--- src/rtl/ram16x16_master_if.sv ---
// Bundle between a requester and the 16x16 RAM initiator.
// Carries request, write-data, response, clear and RAM strobe signals.
interface ram16x16_master_if #(
  parameter int DATA_W = 16,
  parameter int ADDR_W = 4
);
  logic              req_valid;
  logic              req_ready;
  logic              req_write;
  logic [ADDR_W-1:0] req_addr;
  logic [ADDR_W-1:0] req_len;

  logic              wd_valid;
  logic              wd_ready;
  logic [DATA_W-1:0] wd_data;

  logic              rsp_valid;
  logic              rsp_last;
  logic [DATA_W-1:0] rsp_data;

  logic              clr_start;
  logic              clr_done;
  logic              busy;

  logic              ram_cs;
  logic              ram_w_en;
  logic              ram_op_en;
  logic [ADDR_W-1:0] ram_addr;
  logic [DATA_W-1:0] ram_wdata;
  logic [DATA_W-1:0] ram_rdata;

  modport master (
    input  req_valid, req_write, req_addr, req_len,
    input  wd_valid, wd_data,
    input  clr_start, ram_rdata,
    output req_ready, wd_ready,
    output rsp_valid, rsp_last, rsp_data,
    output clr_done, busy,
    output ram_cs, ram_w_en, ram_op_en,
    output ram_addr, ram_wdata
  );

  modport slave (
    output req_valid, req_write, req_addr, req_len,
    output wd_valid, wd_data,
    output clr_start, ram_rdata,
    input  req_ready, wd_ready,
    input  rsp_valid, rsp_last, rsp_data,
    input  clr_done, busy,
    input  ram_cs, ram_w_en, ram_op_en,
    input  ram_addr, ram_wdata
  );
endinterface

--- src/rtl/ram16x16_master.sv ---
// Burst read/write and clear sequencer for a 16x16 synchronous RAM.
// Ports: clk, reset_n (async low), bus (master modport: req/wd/rsp/clr/ram).
module ram16x16_master #(
  parameter int DATA_W = 16,
  parameter int ADDR_W = 4
) (
  input logic               clk,
  input logic               reset_n,
  ram16x16_master_if.master bus
);

  typedef enum logic [2:0] {
    S_IDLE,
    S_WRITE,
    S_READ,
    S_DRAIN,
    S_CLEAR
  } state_t;

  localparam logic [ADDR_W-1:0] ADDR_ONE = ADDR_W'(1);
  localparam logic [ADDR_W-1:0] ADDR_MAX = '1;

  state_t            state_q, state_d;
  logic [ADDR_W-1:0] cur_addr_q, cur_addr_d;
  logic [ADDR_W-1:0] beats_left_q, beats_left_d;
  logic              rsp_valid_q, rsp_valid_d;
  logic              rsp_last_q, rsp_last_d;
  logic              clr_done_q, clr_done_d;

  logic wr_beat;
  logic rd_beat;
  logic clr_beat;
  logic last_beat;

  // Strobes are combinational from state so that an async
  // reset of state_q drops them without waiting for an edge.
  assign wr_beat   = (state_q == S_WRITE) && bus.wd_valid;
  assign rd_beat   = (state_q == S_READ);
  assign clr_beat  = (state_q == S_CLEAR);
  assign last_beat = (beats_left_q == '0);

  assign bus.ram_cs    = wr_beat | rd_beat | clr_beat;
  assign bus.ram_w_en  = wr_beat | clr_beat;
  assign bus.ram_op_en = rd_beat;
  assign bus.ram_addr  = bus.ram_cs ? cur_addr_q : '0;
  assign bus.ram_wdata = wr_beat ? bus.wd_data
                                 : {DATA_W{1'b0}};

  assign bus.req_ready = (state_q == S_IDLE);
  assign bus.wd_ready  = (state_q == S_WRITE);
  assign bus.rsp_valid = rsp_valid_q;
  assign bus.rsp_last  = rsp_last_q;
  assign bus.rsp_data  = bus.ram_rdata;
  assign bus.clr_done  = clr_done_q;
  assign bus.busy      = (state_q != S_IDLE)
                       | rsp_valid_q;

  always_comb begin
    state_d      = state_q;
    cur_addr_d   = cur_addr_q;
    beats_left_d = beats_left_q;
    clr_done_d   = 1'b0;
    rsp_valid_d  = rd_beat;
    rsp_last_d   = rd_beat && last_beat;

    unique case (state_q)
      S_IDLE: begin
        // Clear wins over a same-cycle request.
        if (bus.clr_start) begin
          state_d      = S_CLEAR;
          cur_addr_d   = '0;
          beats_left_d = ADDR_MAX;
        end else if (bus.req_valid) begin
          state_d      = bus.req_write ? S_WRITE
                                       : S_READ;
          cur_addr_d   = bus.req_addr;
          beats_left_d = bus.req_len;
        end
      end
      S_WRITE: begin
        if (bus.wd_valid) begin
          cur_addr_d = cur_addr_q + ADDR_ONE;
          if (last_beat) begin
            state_d = S_IDLE;
          end else begin
            beats_left_d = beats_left_q - ADDR_ONE;
          end
        end
      end
      S_READ: begin
        cur_addr_d = cur_addr_q + ADDR_ONE;
        if (last_beat) begin
          state_d = S_DRAIN;
        end else begin
          beats_left_d = beats_left_q - ADDR_ONE;
        end
      end
      S_DRAIN: begin
        state_d = S_IDLE;
      end
      S_CLEAR: begin
        cur_addr_d = cur_addr_q + ADDR_ONE;
        if (cur_addr_q == ADDR_MAX) begin
          state_d    = S_IDLE;
          clr_done_d = 1'b1;
        end
      end
      default: begin
        state_d = S_IDLE;
      end
    endcase
  end

  always_ff @(posedge clk or negedge reset_n) begin
    if (!reset_n) begin
      state_q      <= S_IDLE;
      cur_addr_q   <= '0;
      beats_left_q <= '0;
      rsp_valid_q  <= 1'b0;
      rsp_last_q   <= 1'b0;
      clr_done_q   <= 1'b0;
    end else begin
      state_q      <= state_d;
      cur_addr_q   <= cur_addr_d;
      beats_left_q <= beats_left_d;
      rsp_valid_q  <= rsp_valid_d;
      rsp_last_q   <= rsp_last_d;
      clr_done_q   <= clr_done_d;
    end
  end

endmodule

--- src/flat_wrapper.sv ---
// flat-port wrapper written by rule: the top's interface ports become plain ports
module ram16x16_master_flat 
#(
  parameter int DATA_W = 16,
  parameter int ADDR_W = 4
)
  (clk, reset_n, bus_req_valid, bus_req_write, bus_req_addr, bus_req_len, bus_wd_valid, bus_wd_data, bus_clr_start, bus_ram_rdata, bus_req_ready, bus_wd_ready, bus_rsp_valid, bus_rsp_last, bus_rsp_data, bus_clr_done, bus_busy, bus_ram_cs, bus_ram_w_en, bus_ram_op_en, bus_ram_addr, bus_ram_wdata);
  ram16x16_master_if #(.DATA_W(DATA_W), .ADDR_W(ADDR_W)) bus_i ();
  input logic clk;
  input logic reset_n;
  input wire logic [$bits(bus_i.req_valid)-1:0] bus_req_valid;
  input wire logic [$bits(bus_i.req_write)-1:0] bus_req_write;
  input wire logic [$bits(bus_i.req_addr)-1:0] bus_req_addr;
  input wire logic [$bits(bus_i.req_len)-1:0] bus_req_len;
  input wire logic [$bits(bus_i.wd_valid)-1:0] bus_wd_valid;
  input wire logic [$bits(bus_i.wd_data)-1:0] bus_wd_data;
  input wire logic [$bits(bus_i.clr_start)-1:0] bus_clr_start;
  input wire logic [$bits(bus_i.ram_rdata)-1:0] bus_ram_rdata;
  output wire logic [$bits(bus_i.req_ready)-1:0] bus_req_ready;
  output wire logic [$bits(bus_i.wd_ready)-1:0] bus_wd_ready;
  output wire logic [$bits(bus_i.rsp_valid)-1:0] bus_rsp_valid;
  output wire logic [$bits(bus_i.rsp_last)-1:0] bus_rsp_last;
  output wire logic [$bits(bus_i.rsp_data)-1:0] bus_rsp_data;
  output wire logic [$bits(bus_i.clr_done)-1:0] bus_clr_done;
  output wire logic [$bits(bus_i.busy)-1:0] bus_busy;
  output wire logic [$bits(bus_i.ram_cs)-1:0] bus_ram_cs;
  output wire logic [$bits(bus_i.ram_w_en)-1:0] bus_ram_w_en;
  output wire logic [$bits(bus_i.ram_op_en)-1:0] bus_ram_op_en;
  output wire logic [$bits(bus_i.ram_addr)-1:0] bus_ram_addr;
  output wire logic [$bits(bus_i.ram_wdata)-1:0] bus_ram_wdata;
  assign bus_i.req_valid = bus_req_valid;
  assign bus_i.req_write = bus_req_write;
  assign bus_i.req_addr = bus_req_addr;
  assign bus_i.req_len = bus_req_len;
  assign bus_i.wd_valid = bus_wd_valid;
  assign bus_i.wd_data = bus_wd_data;
  assign bus_i.clr_start = bus_clr_start;
  assign bus_i.ram_rdata = bus_ram_rdata;
  assign bus_req_ready = bus_i.req_ready;
  assign bus_wd_ready = bus_i.wd_ready;
  assign bus_rsp_valid = bus_i.rsp_valid;
  assign bus_rsp_last = bus_i.rsp_last;
  assign bus_rsp_data = bus_i.rsp_data;
  assign bus_clr_done = bus_i.clr_done;
  assign bus_busy = bus_i.busy;
  assign bus_ram_cs = bus_i.ram_cs;
  assign bus_ram_w_en = bus_i.ram_w_en;
  assign bus_ram_op_en = bus_i.ram_op_en;
  assign bus_ram_addr = bus_i.ram_addr;
  assign bus_ram_wdata = bus_i.ram_wdata;
  ram16x16_master #(.DATA_W(DATA_W), .ADDR_W(ADDR_W)) u_core (.clk(clk), .reset_n(reset_n), .bus(bus_i));
endmodule
--- config.mk ---
export PLATFORM = asap7
export DESIGN_NAME = ram16x16_master_flat
export DESIGN_NICKNAME = d
export VERILOG_FILES = /design/src/rtl/ram16x16_master_if.sv /design/src/rtl/ram16x16_master.sv /design/src/flat_wrapper.sv
export SDC_FILE = /design/constraint.sdc
export NUM_CORES = 1
export LEC_CHECK = 0
export BUFFER_PORTS_ARGS = -buffer_cell BUFx4_ASAP7_75t_R
export CAP_MARGIN = 20
export CORE_MARGIN = 1
export CORE_UTILIZATION = 30
export CORNER = BC
export DETAILED_ROUTE_END_ITERATION = 6
export PLACE_DENSITY_LB_ADDON = 0.15
export SLEW_MARGIN = 20
export SYNTH_ARGS = -nofsm -noshare
export SYNTH_HDL_FRONTEND = slang
export SYNTH_SLANG_ARGS = --single-unit
--- constraint.sdc ---
# times in ps, capacitances in fF
create_clock -name clk -period 256 [get_ports clk]
set_clock_uncertainty 5 [all_clocks]
set_input_delay 12.8 -clock clk [delete_from_list [all_inputs] [get_ports clk]]
set_output_delay 12.8 -clock clk [all_outputs]
set_load 3 [all_outputs]
---- Word level (Yosys, flattened, before mapping) ----
Index checks and enable logic that the tools add are counted.
storage, ports and cells
  register bits after elaboration ......... 14
  input port bits ......................... 46
  output and inout bits ................... 45
  word-level logic and storage cells ...... 53
operators by class
  add/subtract/negate cells ............... 2
  eq/ne operators ......................... 9
  mux-type cells .......................... 21
  bitwise logic cells ..................... 4
  reduce and logical (&&, ||, !) cells .... 11
operators with widths
  kind                                              number
  2-to-1 mux 4 bit                                  8
  one-hot mux 4 bit (3 select lines)                2
  2-to-1 mux 3 bit                                  6
  2-to-1 mux 16 bit                                 1
  one-hot mux 3 bit (4 select lines)                1
  nonzero test 3 bit                                3
  != test 2 bit, second input constant              3
  AND reduction 3 bit                               2
  AND reduction 5 bit                               1
  adder 4 x 1 -> 4 bit, second input constant       1
  == test 4 bit, second input constant              1
  logical NOT 4 bit                                 1
  bitwise OR 1 bit                                  4
  subtractor 4 x 1 -> 4 bit, second input constant  1
  == test 3 x 1 -> 1 bit, second input constant     1
  == test 3 x 2 -> 1 bit, second input constant     1
  == test 3 bit, second input constant              1
  logical NOT 3 bit                                 1
  != test 3 bit, second input constant              1
  logical AND 1 bit                                 2
  2-to-1 mux 1 bit                                  2
  2-to-1 mux 2 bit                                  1
  != test 2 x 1 -> 1 bit, second input constant     1
  OR reduction 2 bit                                1

---- Longest topological paths before layout ----
  depth after elaboration ................. 5
  gate-level depth with buffers ........... 8
  gate-level depth less buffers ........... 7

---- Worst setup path after synthesis ----
No wires, ideal clock.
  kind .................................... reg-to-reg
  start ................................... register u_core.state_q[0]
  end ..................................... register u_core.beats_left_q[0]
  setup time .............................. 14.7 ps
  arrival ................................. 173.8 ps
  data required time ...................... 236.3 ps
  setup slack ............................. 62.6 ps
  cell stages (with the launch flop) ...... 9
  buffers on the path ..................... 1
  period minus slack after synthesis ...... 193.4 ps
  cell sequence ........................... DFFASRHQNx1 BUFx6f INVx4 OR3x2 INVx5 AND3x4 OR3x2 AO21x1 OA21x2
between the ends
  word-level cells in the longest chain between the ends .. 3
  elaborated cells between the ends (all ways) .. 8
  those cells by class .................... 4 x eq/ne; 1 x mux; 3 x reduce/logical
ends and longest elaborated chain
  item                                                                  line                    source
  start: declaration                                                    ram16x16_master.sv:23   state_t state_q, state_d;
  start signal: assignment                                              ram16x16_master.sv:123  state_q <= state_d;
  logical NOT 3 bit *                                                   -
  via bus_req_ready                                                     flat_wrapper.sv:19      output wire logic [$bits(bus_i.req_ready)-1:0] bus_req_ready;
  != test 3 bit (no source line) or nonzero test 3 bit (tied branches)  -
  AND reduction 3 bit (no source line)                                  -
  end signal: assignment                                                ram16x16_master.sv:125  beats_left_q <= beats_left_d;
  end: declaration                                                      ram16x16_master.sv:25   logic [ADDR_W-1:0] beats_left_q, beats_left_d;
The timed path passes the listed nets; every way through them passes the cells marked *.
A chain may end at the register's enable or synchronous reset.

---- Worst setup path in the final report ----
  start ................................... register u_core.state_q[0]
  end ..................................... output bus_ram_addr[0]
between the ends
  word-level cells in the longest chain between the ends .. 5
  elaborated cells between the ends (all ways) .. 7
  those cells by class .................... 3 x eq/ne; 1 x mux; 2 x bitwise; 1 x reduce/logical
ends and longest elaborated chain
  item                    line                   source
  == test 3 x 1 -> 1 bit  ram16x16_master.sv:37  assign wr_beat = (state_q == S_WRITE) && bus.wd_valid;
  logical AND 1 bit       ram16x16_master.sv:37
  bitwise OR 1 bit        ram16x16_master.sv:42  assign bus.ram_cs = wr_beat | rd_beat | clr_beat;
  bitwise OR 1 bit *      ram16x16_master.sv:42
  2-to-1 mux 4 bit *      ram16x16_master.sv:45  assign bus.ram_addr = bus.ram_cs ? cur_addr_q : '0;
  end: declaration        flat_wrapper.sv:29     output wire logic [$bits(bus_i.ram_addr)-1:0] bus_ram_addr;
Mark *: on every way between the ends. The rest lies on a longest branch, timed or not.

==> reports/qor.csv <==
metric,value,unit
status,"finished, final reports clean",
cts_tree,built,
drt_pre_antenna_iters,4,
antenna_left,0,
start_util,0.312,
port_buffers,58,
h-tree-depth,1,
nets,261,
yosysUniqueCellTypes,32,
r2r-end,u_core.beats_left_q[0],
final-max-slew-violation-count,0,
insertion_delay,33,ps
io_pins,91,
antenna_cells,0,
ir_drop,5.08,mV
crit_end,bus_ram_addr[0],
gr-total-overflow,0,
via_per_inst,5.72,
ctsResizeCount,0,
hold_ws,2.55,ps
die_w,9.79,um
setup_viol,0,
finalWirelength,459,um
timing.final.crit_period,247,ps
synth_area_leaders,"DFFASRHQNx1 29%, AND3x1 11%, BUFx2 8.4%",
grt_pass1_vias,1523,
finalWorstSetupSlack,8.68,ps
reg2reg_depth,7,
worstPathMaxFanout,12,
clock.fmax,4040,MHz
dp_hpwl,386,um
grt_util_all_layers,0.0591,
post-place-ws,39.9,ps
final_core_util,0.434,
synth_most_common_cell,AND3x1,
gp_congestion,0.511,
p_leak,14.7,nW
yosysTopAreaCell,DFFASRHQNx1,
synth_flop_cell,DFFASRHQNx1,
r2r-start,u_core.state_q[0],
synth_area,18.2,sq um
finalHoldViolations,0,
critical_path_class,reg2out,
grt_max_degree,20,
synth-seq-cells,14,
syn_inst,156,
clock-root-buffer,BUFx2,
synth-async-reset-ratio,1.00,
routedWlPerCell,1.70,um
drive_gt1_frac,0.477,
synth.avg_cell_area,0.117,sq um
startpoint,u_core.state_q[0],
powerDensity,34400,mW/mm^2
r2r_setup_slack,37,ps
relSlewSlack,0.772,
drc,0,
dieArea,95.9,sq um
clk_pin_slew,22,ps
first_iter_violations,24,
cts_buffers,3,
synth_common_cells,"23 x AND3x1, 21 x BUFx2, 15 x INVx1, 14 x DFFASRHQNx1, 13 x NOR2x1",
fin_setup_tns,0,ps
tightest_slew,72.9,ps
rows,28,
die_h,9.79,um
rsz0062_at_grt,no,
yosys_warnings,1,
fin_crit_sh,0.966,
drv_cap,0,
coreArea,58.4,sq um
clk_path_buf_depth,2,
clock_sinks,14,
vias,1545,
grt_first_pass_wirelength,729,um
cp.arrival,230,ps
synth_seq_area_share,0.291,
worstSetupStartpointType,flip-flop,
hp-class,in2reg,
synthToLayoutAreaGrowth,39.2,%
end_kind,output pin,
crit_required,238,ps
synth.top_cell.area_share,0.291,
## cell families after synthesis
kind of cell,synth area share
buf+inv,0.163
flops,0.291
other cells,0.00240
fa+ha+maj,0.0144
compound gates,0.212
simple gates,0.316
## power by group
| group | total, mW | leakage, nW | switching, mW | internal, mW |
|---|---|---|---|---|
| Combinational | 0.624 | 12.8 | 0.305 | 0.319 |
| Clock | 0.0629 | 0.283 | 0.0295 | 0.0333 |
| Sequential | 0.184 | 1.59 | 0.0555 | 0.128 |
| Total | 0.871 | 14.7 | 0.390 | 0.481 |
## final cells by class
| type | count | area [sq um] |
|---|---|---|
| fillers | 305 | 33.0 |
| multi-input cells | 98 | 9.89 |
| repair buffers | 65 | 6.50 |
| flip-flops and latches | 14 | 5.31 |
| well taps | 56 | 1.63 |
| inverters | 19 | 1.01 |
| tie cells | 14 | 0.612 |
| clock buffers | 4 | 0.394 |
## sequential cells by signal, indices dropped and copies added, names as in the netlist
name / flops
u_core.state_q: 3
u_core.bus.clr_done: 1
u_core.beats_left_q: 4
u_core.cur_addr_q: 4
u_core.bus.rsp_last: 1
u_core.bus.rsp_valid: 1
## critical path: stages, from the launching register on
cell,delay (ps)
DFFASRHQNx1,72
AND3x1,55
NOR2x1,36
NOR2x1,11
BUFx4,21
## worst min-delay path by stage
stage	startpoint	to	slack [ps]	depth (start not counted)
floorplan	reset_n	u_core.beats_left_q[0]	-9	0
global placement	reset_n	u_core.beats_left_q[3]	18	1
detailed placement	reset_n	u_core.beats_left_q[3]	17	1
CTS	bus_req_addr[1]	u_core.cur_addr_q[1]	2	3
global route	bus_req_addr[1]	u_core.cur_addr_q[1]	2	3
finish	bus_req_len[1]	u_core.beats_left_q[1]	3	4
## metal layers
metal,track usage,up-vias,wire length (um)
M6,0.000676,0,0
M1,-,617,-
M3,0.120,106,213
M4,0.0272,66,44
M7,0,-,0
M2,0.105,754,147
M5,0.0371,2,55
## metrics by stage
stage | total power [mW] | area [sq um] | instances
2_1_floorplan | 0.685 | 18.8 | 169
3_3_place_gp | 0.789 | 24.5 | 260
3_5_place_dp | 0.794 | 24.5 | 260
4_1_cts | 0.858 | 25.0 | 266
5_1_grt | 0.903 | 25.3 | 270
6_report | 0.871 | 25.3 | 270
## timing repair
action,4_1_cts,5_1_grt
setup endpoints to repair,0,21
hold endpoints to repair,14,0
hold buffers,2,0
setup buffers,0,4
## placed cells by master (no fill, tap or decap), types with 2 or more instances in the layout
cell          n
AND4x1        2
OR3x2         2
INVx4         2
AO32x1        3
OAI21x1       4
OR3x1         4
NOR2x1       13
DFFASRHQNx1  14
MAJx2         2
BUFx2         5
OA21x2       10
AND2x2        6
NAND2x1       2
OR4x1         3
OR2x2         4
AND3x1       23
AO21x1        9
TIEHIx1      14
AO22x1        2
BUFx3         5
BUFx4        58
INVx1        15
Power figures use the tool's default switching activity.
